## config.mk

```make
export PLATFORM = ihp-sg13g2
export DESIGN_NAME = psoc_audio_src_arbiter
export DESIGN_NICKNAME = d
export VERILOG_FILES = /design/src/rtl/psoc_audio_src_arbiter.sv
export SDC_FILE = /design/constraint.sdc
export NUM_CORES = 1
export LEC_CHECK = 0
export BUFFER_PORTS_ARGS = -buffer_cell sg13g2_buf_2
export CAP_MARGIN = 20
export CORE_ASPECT_RATIO = 1.1
export CORE_MARGIN = 25
export CORE_UTILIZATION = 31
export DETAILED_ROUTE_END_ITERATION = 8
export PLACE_DENSITY = 0.78
export SYNTH_ARGS = -nofsm -noshare
export SYNTH_HDL_FRONTEND = slang
export SYNTH_SLANG_ARGS = --single-unit
export TNS_END_PERCENT = 10
```

## constraint.sdc

```tcl
create_clock -name clk -period 0.95 [get_ports clk]
set_input_delay 0.0475 -clock clk [delete_from_list [all_inputs] [get_ports clk]]
set_output_delay 0.0475 -clock clk [all_outputs]
set_load 0.01 [all_outputs]
```

## src/rtl/psoc_audio_src_arbiter.sv

```systemverilog
// ============================================================================
// Module   : psoc_audio_src_arbiter
// Brief    : Round-robin arbiter with burst locking. It shares the audio
//            sample FIFO write port between two 48-bit stereo sources.
//            Samples pass combinationally from the granted source to the
//            FIFO.
//            The optional per-source statistics counters are enabled by
//            defining PSOC_AUDIO_ARB_STATS_EN.
// Revision : 1.0  initial release
// ============================================================================
`default_nettype none

module psoc_audio_src_arbiter #(
    parameter int BURST_LEN = 16,   // transfers per grant, 1..255
    parameter int CNT_BITS  = 32    // statistics counter width
) (
    input  logic                clk,
    input  logic                rst_n,
    input  logic [47:0]         i_src0_data,
    input  logic                i_src0_valid,
    output logic                o_src0_ready,
    input  logic [47:0]         i_src1_data,
    input  logic                i_src1_valid,
    output logic                o_src1_ready,
    input  logic [1:0]          i_src_enable,
    output logic [47:0]         o_fifo_data,
    output logic                o_fifo_write,
    input  logic                i_fifo_ready,
    output logic [1:0]          o_grant,
    output logic                o_busy,
    input  logic                i_clear_stats,
    output logic [CNT_BITS-1:0] o_src0_count,
    output logic [CNT_BITS-1:0] o_src1_count
);

    localparam logic [1:0] S_IDLE = 2'd0;
    localparam logic [1:0] S_GNT0 = 2'd1;
    localparam logic [1:0] S_GNT1 = 2'd2;

    // Value of the burst counter on the final transfer of a burst
    localparam logic [7:0] c_BURST_LAST = 8'(BURST_LEN - 1);

    logic [1:0] r_state;
    logic [1:0] w_next_state;
    logic [1:0] w_other_state;
    logic [7:0] r_burst_cnt;
    logic       r_last_grant;   // 0: src0 last held the grant, 1: src1
    logic       w_req0;
    logic       w_req1;
    logic       w_req_own;
    logic       w_req_other;
    logic       w_xfer;
    logic       w_burst_end;
    logic       w_exit;

    assign w_req0 = i_src0_valid & i_src_enable[0];
    assign w_req1 = i_src1_valid & i_src_enable[1];

    // Select the request of the granted source and of the competing source
    always_comb begin
        w_req_own     = 1'b0;
        w_req_other   = 1'b0;
        w_other_state = S_IDLE;
        case (r_state)
            S_GNT0: begin
                w_req_own     = w_req0;
                w_req_other   = w_req1;
                w_other_state = S_GNT1;
            end
            S_GNT1: begin
                w_req_own     = w_req1;
                w_req_other   = w_req0;
                w_other_state = S_GNT0;
            end
            default: begin
                w_req_own     = 1'b0;
                w_req_other   = 1'b0;
                w_other_state = S_IDLE;
            end
        endcase
    end

    assign w_xfer      = w_req_own & i_fifo_ready;
    assign w_burst_end = w_xfer & (r_burst_cnt == c_BURST_LAST);
    // A dropped request releases the grant even if the burst would also end
    assign w_exit      = (r_state != S_IDLE) & (~w_req_own | w_burst_end);

    // State register
    always_ff @(posedge clk or negedge rst_n) begin
        if (!rst_n) begin
            r_state <= S_IDLE;
        end else begin
            r_state <= w_next_state;
        end
    end

    // Next-state selection: round-robin from idle, hand-over at burst end or release
    always_comb begin
        w_next_state = r_state;
        case (r_state)
            S_IDLE: begin
                if (w_req0 && w_req1) begin
                    w_next_state = r_last_grant ? S_GNT0 : S_GNT1;
                end else if (w_req0) begin
                    w_next_state = S_GNT0;
                end else if (w_req1) begin
                    w_next_state = S_GNT1;
                end else begin
                    w_next_state = S_IDLE;
                end
            end
            S_GNT0, S_GNT1: begin
                if (w_exit) begin
                    if (w_req_other) begin
                        w_next_state = w_other_state;
                    end else if (w_req_own) begin
                        w_next_state = r_state;   // fresh burst, same source
                    end else begin
                        w_next_state = S_IDLE;
                    end
                end
            end
            default: w_next_state = S_IDLE;
        endcase
    end

    // Output decode: grant from state, zero-latency pass-through of the granted source
    always_comb begin
        o_grant      = 2'b00;
        o_busy       = 1'b0;
        o_fifo_data  = 48'd0;
        o_fifo_write = w_xfer;
        o_src0_ready = 1'b0;
        o_src1_ready = 1'b0;
        case (r_state)
            S_GNT0: begin
                o_grant      = 2'b01;
                o_busy       = 1'b1;
                o_fifo_data  = i_src0_data;
                o_src0_ready = w_xfer;
            end
            S_GNT1: begin
                o_grant      = 2'b10;
                o_busy       = 1'b1;
                o_fifo_data  = i_src1_data;
                o_src1_ready = w_xfer;
            end
            default: begin
                o_grant      = 2'b00;
                o_busy       = 1'b0;
                o_fifo_data  = 48'd0;
            end
        endcase
    end

    // Burst length counter; restarts whenever the current grant is given up
    always_ff @(posedge clk or negedge rst_n) begin
        if (!rst_n) begin
            r_burst_cnt <= 8'd0;
        end else if (w_exit) begin
            r_burst_cnt <= 8'd0;
        end else if (w_xfer) begin
            r_burst_cnt <= r_burst_cnt + 8'd1;
        end
    end

    // Remember who was served last so the next tie goes to the other source
    always_ff @(posedge clk or negedge rst_n) begin
        if (!rst_n) begin
            r_last_grant <= 1'b1;
        end else if (w_next_state == S_GNT0) begin
            r_last_grant <= 1'b0;
        end else if (w_next_state == S_GNT1) begin
            r_last_grant <= 1'b1;
        end
    end

`ifdef PSOC_AUDIO_ARB_STATS_EN
    logic [CNT_BITS-1:0] r_src0_count;
    logic [CNT_BITS-1:0] r_src1_count;

    // Accepted-sample counters; a clear in the same cycle as a transfer wins
    always_ff @(posedge clk or negedge rst_n) begin
        if (!rst_n) begin
            r_src0_count <= '0;
            r_src1_count <= '0;
        end else if (i_clear_stats) begin
            r_src0_count <= '0;
            r_src1_count <= '0;
        end else begin
            if (o_src0_ready) begin
                r_src0_count <= r_src0_count + 1'b1;
            end
            if (o_src1_ready) begin
                r_src1_count <= r_src1_count + 1'b1;
            end
        end
    end

    assign o_src0_count = r_src0_count;
    assign o_src1_count = r_src1_count;
`else
    logic w_unused_clear_stats;

    assign w_unused_clear_stats = i_clear_stats;
    assign o_src0_count         = '0;
    assign o_src1_count         = '0;
`endif

endmodule

`default_nettype wire

```

### Yosys cells after proc, flatten, opt, wreduce, memory -nomap -nowiden

Cells that the tools add are included.

* reduce and logical (&&, ||, !) cells: 6
* muxes and demuxes: 20
* equal/unequal tests: 5
* $add $sub $neg: 1
* bitwise operators: 7

Operators with widths (number)
* case mux 48 bit (2 select lines): 1
* 2-to-1 mux 8 bit: 2
* 2-to-1 mux 2 bit: 7
* case mux 2 bit (2 select lines): 3
* adder 8 x 1 -> 8 bit, second input constant: 1
* equality test 8 x 4 -> 1 bit, second input constant: 1
* nonzero test 2 bit: 3
* bitwise AND 1 bit: 5
* 2-to-1 mux 1 bit: 5
* equality test 2 x 1 -> 1 bit, second input constant: 2
* equality test 2 bit, second input constant: 2
* case mux 1 bit (2 select lines): 2
* zero test 2 bit: 1
* OR reduction 2 bit: 1
* logical AND 1 bit: 1
* inverter 1 bit: 1
* OR 1 bit: 1

* bits in registers: 11
* input port bits: 104
* word-level logic and storage cells: 42

### Logic depth before layout (Yosys ltp)

Gate-level depths: netlist of run 1.

* depth after elaboration: 11
* mapped depth: 8
* mapped depth without buffers: 5

### Least setup slack after synthesis of run 1

Ideal clock, no wire load.

* kind: register to register
* start point: register r_state[0]
* end point: register r_burst_cnt[7]
* data arrival time: 0.865 ns
* stages on the path, launching flop included: 8
* path buffers: 2
* setup slack: -0.039 ns
* setup time: 0.124 ns
* path through: dfrbpq_1 nor2b_1 buf_2 a22oi_1 buf_4 nor4_2 xnor2_1 nor2_1

* longest elaborated chain between the ends: 7
* elaborated cells between the ends (all ways): 11

RTL lines
* start: declaration: RTL line 43 `logic [1:0] r_state;`
* start signal: assignment: RTL line 93 `r_state <= w_next_state;`
* equality test 2 bit / equality test 2 x 1 -> 1 bit (equally long branches): RTL line 64 `case (r_state)`
* case mux 1 bit (2 select lines): RTL line 64
* bitwise AND 1 bit: RTL line 83 `assign w_xfer = w_req_own & i_fifo_ready;`
* bitwise AND 1 bit: RTL line 84 `assign w_burst_end = w_xfer & (r_burst_cnt == c_BURST_LAST);`
* OR 1 bit: RTL line 86 `assign w_exit = (r_state != S_IDLE) & (~w_req_own | w_burst_end);`
* bitwise AND 1 bit: RTL line 86
* 2-to-1 mux 8 bit / nonzero test 2 bit (equally long branches)
* end signal: assignment: RTL line 163 `r_burst_cnt <= r_burst_cnt + 8'd1;`
* end: declaration: RTL line 46 `logic [7:0] r_burst_cnt;`

Several ways; a longest one is shown, not always the timed one.
A chain may end at the register's enable or synchronous reset.

### Worst setup path in the final report of run 1

* start point: register r_state[1]
* end point: output port o_fifo_data[19]

* longest elaborated chain between the ends: 2
* elaborated cells between the ends (all ways): 3

RTL lines
* equality test 2 bit / equality test 2 x 1 -> 1 bit (equally long branches): RTL line 135 `case (r_state)`
* case mux 48 bit (2 select lines) (*): RTL line 135
* end: declaration: RTL line 26 `output logic [47:0] o_fifo_data,`

Every way passes the cells marked *; elsewhere a longest branch is shown, timed or not.

==> results of run 1 <==
cell type report:
cell class                 count  area, um^2  share of cell area (%)
multi-input combinational    110        1199                   25.91
inverter                      56       304.8                   6.586
tie                           64       464.5                   10.04
clock inverter                 1       5.443                  0.1176
timing repair buffer         197        2068                   44.69
sequential                    11       542.5                   11.72
clock buffer                   3       43.55                  0.9408
per-stage QoR:
| step | cell area (um^2) | hold slack, ns | util [%] | power, mW | std cells |
|---|---|---|---|---|---|
| 2_1_floorplan | 3077 | 0.1445 | - | 0.9892 | 319 |
| 3_3_place_gp | 4179 | 0.2730 | 50.90 | 1.252 | 433 |
| 3_5_place_dp | 4179 | 0.2781 | 50.90 | 1.263 | 433 |
| 4_1_cts | 4590 | 0.09658 | 55.91 | 1.585 | 442 |
| 5_1_grt | 4629 | 0.09463 | 56.38 | 1.696 | 442 |
| 6_report | 4629 | 0.1049 | 56.38 | 1.617 | 442 |
sequential cells by signal (all words and copies together) (netlist names):
signal,flops
r_last_grant,1
r_state,2
r_burst_cnt,8
cells in the final DEF, fill, tap and decap left out:
cell	netlist	final
nor3_2	0	2
or2_1	1	1
nor2_2	1	1
buf_2	1	162
o21ai_1	5	5
dfrbpq_1	11	9
and2_1	2	2
xnor2_1	5	5
nand2_1	6	6
nand2b_1	1	1
a21oi_1	4	4
nor4_2	2	3
dfrbpq_2	0	2
tielo	1	64
xor2_1	3	3
buf_16	0	2
nor2b_2	1	2
nand3_1	3	3
nor3_1	5	3
inv_1	56	57
and3_1	1	1
nor2_1	11	11
buf_4	2	4
a22oi_1	51	51
buf_1	74	16
buf_8	1	16
nand3b_1	2	2
and4_2	0	1
a221oi_1	1	1
a21oi_2	1	1
nand2b_2	1	1
routing by layer:
layer	up-vias	routed length, um	part of all wire [%]
Metal1	1092	-	-
Metal2	932	7226	56
Metal3	40	5479	42
Metal4	0	267	2.1
Metal5	-	0	0
worst max-delay path, stage by stage, from the launching register on:
cell and delay (ns):
dfrbpq_2 0.20, nor2b_2 0.11, buf_2 0.10, buf_8 0.09, buf_8 0.07, a22oi_1 0.07
inv_1 0.05, buf_2 0.10
kinds of logic (layout without fill, tap and decap cells):
| logic type | after synthesis | count (layout) | synth area share [%] |
|---|---|---|---|
| buffers and inverters | 134 | 257 | 34.54 |
| flip-flops | 11 | 11 | 20.60 |
| XOR/XNOR | 8 | 8 | 4.438 |
| other | 1 | 64 | 0.2774 |
| AO/OA/AOI/OAI | 62 | 62 | 25.38 |
| AND/OR/NAND/NOR | 40 | 40 | 14.77 |
power by group through the flow:
stage	Combinational, mW	Clock [mW]	Sequential [mW]
after floorplan	0.326	0	0.664
after global placement	0.589	0	0.662
after detailed placement	0.600	0	0.662
after CTS	0.700	0.229	0.656
after global routing	0.793	0.247	0.656
final	0.739	0.222	0.656
worst paths after layout:
| kind | to | start | slack (ns) | depth (start not counted) |
|---|---|---|---|---|
| max in group asynchronous | r_burst_cnt[1] | rst_n | 0.61 | 2 |
| worst max register to register | r_burst_cnt[1] | r_state[0] | -0.04 | 6 |
| min in group clk | r_state[1] | i_src1_valid | 0.14 | 4 |
| worst max-delay path | o_fifo_data[19] | r_state[1] | -0.06 | 7 |
| worst min register to register | r_last_grant | r_last_grant | 0.38 | 2 |
| worst min-delay path | r_burst_cnt[6] | rst_n | 0.10 | 1 |
repair_timing:
| action | 4_1_cts | 5_1_grt |
|---|---|---|
| setup buffers | 6 | 0 |
| pin swaps | 25 | 14 |
| setup endpoints to repair | 65 | 62 |
| gates resized for setup | 55 | 3 |
==> impl_metrics.ini, run 1 <==
[detailed_routing]
drc = 0
drt_iter0_markers = 106
dr_total_vias = 2064
ant_nets = 0
vias_per_cell = 4.670
drt_wl_total_um = 12970
routedWlPerCell_um = 29.35
drtPass1Iterations = 4

[synth]
yosysTopAreaCellShare_pct = 21.15
seq_area_frac_synth_pct = 20.60
synth_area_um2 = 2618
syn_avg_cell_area_um2 = 10.23
yosysTopAreaCell = a22oi_1
synth_area_leaders = a22oi_1 21%, dfrbpq_1 21%, buf_1 21%
synth_top_flop_cell = dfrbpq_1
ys_ff_latch = 11
synth_cell_types = 30
synthTopCellsByCount = 74 x buf_1, 56 x inv_1, 51 x a22oi_1
syn-instance-count = 256
yosys_warnings = 1
synthMostInstantiatedCell = buf_1

[timing]
max_freq_mhz = 993.9
worst_slew_margin_rel_pct = 93.28
fin_worst_skew_ns = 0.001622
fin_ws_ns = -0.05613
rsz0062_at_grt = true
fin_crit_ns = 1.006
drv_fanout = 0
finalCritPeriodShare_pct = 105.9
finalSetupViolations = 56
fin_tns_setup_ns = -1.570
tightest_slew_ns = 0.1685
slew_viol_final = 0
hold_viol = 0

[die]
start_util_pct = 31.89
dieWidth_um = 137.6
tapCellCount = 0
num_io_pins = 222
coreArea_um2 = 8210
die_y_um = 146.4
rows = 25
die_area_um2 = 20150

[grt]
grt_usage_pct = 8.026
grt_max_degree = 9
grt_pass1_wl_um = 17320
grt_use_metal2_pct = 21.02
metal4_usage_pct = 0.04495
grt_use_metal3_pct = 12.10
antenna_found_initial = 0
grt_pass1_vias = 1960
overflow = 0
busiest_layer = Metal2

[power]
power_frac_clock_pct = 13.7
p_sw_uw = 479.4
peakVddDrop_mv = 5.656
power_switching_share_pct = 29.65
seqPwrFrac_pct = 40.6
power.leakage_nw = 257.8
internal_power_mw = 1.137
powerDensity_nw_per_um2 = 349.3
pwr-share-comb_pct = 45.7

[outcome]
status = complete, but fails checks
violations = setup timing

[min_path]
worst_hold_path_type = in -> async

[setup_path]
worstPathMaxFanout = 8
cp-end-kind = primary output
arrival_ns = 0.96
worst_setup_path_start_kind = register
worstPathRequired_ns = 0.90
path_class = reg -> out

[final_layout]
syn_to_final_growth_pct = 76.78
n_fill_cell = 482
fin_nets = 547
n_antenna_cell = 0
drive_gt1_share_pct = 44.57

[placement]
io_buffers = 156
gp_congestion = 0.6549
hpwl_um = 11510
post-place-ws_ns = -0.07971

[clock_network]
htree_num_levels = 1
cts_hold_buf = 0
cts_buffer_depth = 2
clk_pin_slew_ns = 0.04
tritoncts = done
cts_buffers = 3
clock_sinks = 11
clkLatencyLatePin_ns = 0.17
root_buffer = buf_4

[job]
cap_viol_max_count = 0
No activity file was read; power rests on OpenSTA's default activity.
==> run 2, diff against run 1 <==
CORE_UTILIZATION = 37   (was 31)
PLACE_DENSITY = 0.88   (was 0.78)
TNS_END_PERCENT = unset   (was 10)
clock period = 1.3 ns   (was 0.95 ns; I/O delays follow)
==> impl_metrics.ini, run 2 (synthesis results as in run 1) <==
[outcome]
status = finished, final reports clean

[power]
power.leakage_nw = 180.6
powerDensity_nw_per_um2 = 265.4
power_mw = 1.086
peakVddDrop_mv = 3.295

[placement]
hpwl_um = 11170
dp.cells = 415
gp_congestion = 0.6859
io_buffers = 156

[timing]
hold_viol = 0
finalCritPeriodShare_pct = 94.47
fin_worst_skew_ns = 0.003657
drv_fanout = 0
slew_viol_final = 0
worst_slew_margin_rel_pct = 90.76
fin_crit_ns = 1.228
tightest_slew_ns = 0.2318
max_freq_mhz = 814.3
finalSetupViolations = 0
rsz0062_at_grt = true

[die]
start_util_pct = 39.51
num_io_pins = 222
rows = 22
dieWidth_um = 130.2
tapCellCount = 0
die_area_um2 = 18000
die_y_um = 138.2
coreArea_um2 = 6626

[setup_path]
path_class = reg -> out
arrival_ns = 1.16
worst_setup_path_start_kind = register
worstPathMaxFanout = 8
worstPathRequired_ns = 1.24
cp-end-kind = primary output

[final_layout]
fin_cells = 419
fin_nets = 524
mostFrequentLayoutCell = buf_2
n_fill_cell = 395
largest_register = r_burst_cnt
top_regs = r_burst_cnt x8, r_state x2, r_last_grant x1
largest_reg_flops = 8
n_antenna_cell = 0
layout_common_cells = 163 x buf_2, 64 x tielo, 57 x inv_1, 51 x a22oi_1, 11 x nor2_1
drive_gt1_share_pct = 41.53
syn_to_final_growth_pct = 56.34

[grt]
grt_pass1_wl_um = 16230
grt_pass1_vias = 1904
overflow = 0
grt_usage_pct = 8.322
grt_max_degree = 9
antenna_found_initial = 0

[clock_network]
clock_sinks = 11
tritoncts = done
htree_num_levels = 1
root_buffer = buf_4
cts_setup_buffers = 0
cts_buffers = 3
cts_buffer_depth = 2
clk_pin_slew_ns = 0.04
clkLatencyLatePin_ns = 0.17

[detailed_routing]
routedWlPerCell_um = 29.12
drt_wl_total_um = 12200
wl_metal3_um = 5331
ant_nets = 0
drc = 0
wl_metal2_um = 6594
drtPass1Iterations = 4
vias_per_cell = 4.776
wl_metal4_um = 274
drt_iter0_markers = 111
dr_total_vias = 2001

[job]
cap_viol_max_count = 0

[min_path]
worst_hold_path_type = in -> async
run 2: metal layers:
metal   vias up  track usage, %  share of wire (%)
Metal1     1042               -                  -
Metal2      906           20.76                 54
Metal3       53           13.35                 44
Metal4        0               0                2.2
Metal5        -               0                  0
run 2: where the power goes:
group	internal [mW]	total (mW)	switching [mW]
registers	0.473	0.481	0.00835
clock network	0.0870	0.154	0.0667
logic	0.200	0.451	0.252
total	0.760	1.09	0.327
run 2: timing repair:
| item | in CTS | in global routing |
|---|---|---|
| gates resized for setup | 7 | 3 |
| hold buffers | 0 | 0 |
| endpoints found under the setup margin | 36 | 36 |
run 2: worst paths after layout:
path / start / to / slack (ns) / cells after the start
max in group asynchronous: rst_n / r_burst_cnt[6] / 0.92 / 2
worst min-delay path: rst_n / r_burst_cnt[3] / 0.11 / 1
min in group clk: i_src0_valid / r_state[0] / 0.16 / 4
worst max register to register: r_burst_cnt[4] / r_burst_cnt[4] / 0.10 / 4
worst min register to register: r_burst_cnt[7] / r_burst_cnt[7] / 0.33 / 2
worst max-delay path: r_state[0] / o_fifo_data[31] / 0.07 / 7
run 2: area by class of cell:
cell class	count	area [um^2]	share of cell area [%]
multi-input cells	110	1168	28.55
flip-flops and latches	11	540.7	13.21
clock buffers	3	43.55	1.064
repair buffers	174	1566	38.25
inverters	56	304.8	7.447
clock inverters	1	5.443	0.1330
tie cells	64	464.5	11.35
run 2: critical path: stages (launching register included):
cell      delay (ns)
dfrbpq_2        0.23
nor2b_1         0.14
buf_2           0.12
buf_2           0.13
buf_2           0.14
a22oi_1         0.10
inv_1           0.05
buf_2           0.09
run 2: through the flow:
step           setup slack [ns]   TNS (ns)  hold slack (ns)  util (%)  area (um^2)
5_1_grt               -0.003608  -0.003608           0.1057     61.77         4093
3_5_place_dp            0.08435          0           0.2805     60.71         4023
2_1_floorplan            0.3107          0           0.1620         -         3075
3_3_place_gp            0.09994          0           0.2701     60.71         4023
4_1_cts                 0.04315          0           0.1040     61.64         4084
6_report                0.07192          0           0.1059     61.77         4093
==> run 3, diff against run 2 <==
--- a/constraint.sdc
+++ b/constraint.sdc
@@ -3,2 +3,2 @@
 set_output_delay 0.065 -clock clk [all_outputs]
-set_load 0.01 [all_outputs]
+set_load 0.005 [all_outputs]
==> impl_metrics.ini, run 3 (synthesis results as in run 1) <==
[clock_network]
tritoncts = done
clkLatencyLatePin_ns = 0.16
cts_buffers = 3
root_buffer = buf_4
cts_buffer_depth = 2
clk_pin_slew_ns = 0.04
htree_num_levels = 1
clock_sinks = 11

[detailed_routing]
drt_wl_total_um = 12080
wl_metal4_um = 250
routedWlPerCell_um = 28.84
drt_iter0_markers = 156
drtPass1Iterations = 4
ant_nets = 0
route.top_layer_used = Metal4
drc = 0
wl_metal3_um = 5328
wl_metal2_um = 6504
dr_total_vias = 1969
vias_per_cell = 4.699

[setup_path]
worstPathMaxFanout = 8
arrival_ns = 1.16
cp_common_cell = buf_1
cp-end-kind = primary output
cpMaxStageDelayCell = dfrbpq_1
critPathMaxStageDelay_ns = 0.20
path_class = reg -> out
worst_setup_path_start_kind = register
worstPathRequired_ns = 1.24
cp_cell_sequence = nor2b_2 -> buf_1 -> buf_1 -> a22oi_1 -> inv_1 -> buf_2

[job]
cap_viol_max_count = 0

[final_layout]
drive_gt1_share_pct = 42.00
largest_reg_flops = 8
n_antenna_cell = 0
fin_cells = 419
mostFrequentLayoutCell = buf_2
layout_common_cells = 165 x buf_2, 64 x tielo, 57 x inv_1, 51 x a22oi_1, 11 x nor2_1
fin_util_pct = 61.77
n_fill_cell = 395
fin_nets = 524
syn_to_final_growth_pct = 56.34
largest_register = r_burst_cnt
top_regs = r_burst_cnt x8, r_state x2, r_last_grant x1

[die]
dieWidth_um = 130.2
num_io_pins = 222
rows = 22
die_y_um = 138.2
tapCellCount = 0
die_area_um2 = 18000
coreArea_um2 = 6626
start_util_pct = 39.51

[outcome]
status = finished, final reports clean

[timing]
fin_ws_ns = 0.07740
tightest_slew_ns = 0.2411
fin_hold_ws_ns = 0.1029
rsz0062_at_grt = false
fin_crit_ns = 1.223
max_freq_mhz = 817.9
worst_slew_margin_rel_pct = 90.38
finalSetupViolations = 0
slew_viol_final = 0
drv_fanout = 0
finalCritPeriodShare_pct = 94.05
fin_worst_skew_ns = 0.0003655
fin_tns_setup_ns = 0
hold_viol = 0

[power]
peakVddDrop_mv = 3.514
power.leakage_nw = 177.0
powerDensity_nw_per_um2 = 255.4

[placement]
gp_congestion = 0.6899
post-place-ws_ns = 0.07426
hpwl_um = 11150
io_buffers = 156
dp.cells = 415

[grt]
grt_pass1_vias = 1851
grt_usage_pct = 8.328
grt_pass1_wl_um = 16210
antenna_found_initial = 0
grt_max_degree = 9
overflow = 0

[min_path]
worst_hold_path_type = in -> async
run 3: changes by cell type in the layout (fill, tap and decap cells not counted):
cell,previous run,this run
nor2b_1,1,0
buf_2,163,165
nor2b_2,1,2
buf_1,10,9
buf_4,4,3
run 3: routing by layer:
metal	GRT usage, %	up-vias
Metal2	20.86	884
Metal1	-	1040
Metal5	0	-
Metal4	0	0
Metal3	13.29	45
run 3: path summary, 6_finish.rpt:
| check | from | to | slack, ns | cells past startpoint |
|---|---|---|---|---|
| max | r_state[1] | o_fifo_data[31] | 0.08 | 6 |
| min | rst_n | r_burst_cnt[3] | 0.10 | 1 |
| max reg2reg | r_burst_cnt[4] | r_burst_cnt[3] | 0.15 | 4 |
| min reg2reg | r_burst_cnt[7] | r_burst_cnt[7] | 0.33 | 2 |
| max in group asynchronous | rst_n | r_burst_cnt[6] | 0.93 | 2 |
| min in group clk | i_src1_valid | r_state[1] | 0.16 | 4 |
run 3: where the power goes:
group	internal [mW]	switching, mW
sequential	0.473	0.00897
clock	0.0870	0.0675
combinational	0.199	0.210
total	0.759	0.286
run 3: cell type report:
class | count | area [um^2] | area share, %
clock buffers | 3 | 43.55 | 1.064
repair buffers | 174 | 1562 | 38.16
clock inverters | 1 | 5.443 | 0.1330
tie cells | 64 | 464.5 | 11.35
flip-flops and latches | 11 | 540.7 | 13.21
multi-input cells | 110 | 1172 | 28.63
inverters | 56 | 304.8 | 7.447
run 3: stage by stage:
stage | power (mW) | area, um^2
final | 1.046 | 4093
after global routing | 1.101 | 4093
after global placement | 0.8623 | 4024
after floorplan | 0.6825 | 3075
after CTS | 1.029 | 4086
after detailed placement | 0.8721 | 4024
run 3: critical path: cells and delay by family, from the launching register on:
family	cells	cell delay, ns
buffers and inverters	4	0.51
AOI/OAI and AO/OA	1	0.11
and+or+nand+nor	1	0.17
DFF	1	0.20
run 3: timing repair:
| action | in CTS | in global routing |
|---|---|---|
| gates resized for setup | 7 | 3 |
| setup endpoints to repair | 36 | 36 |
| setup buffers | 0 | 0 |
| pin swaps | 0 | 0 |
| endpoints found under the hold margin | 0 | 0 |
| hold buffers | 0 | 0 |
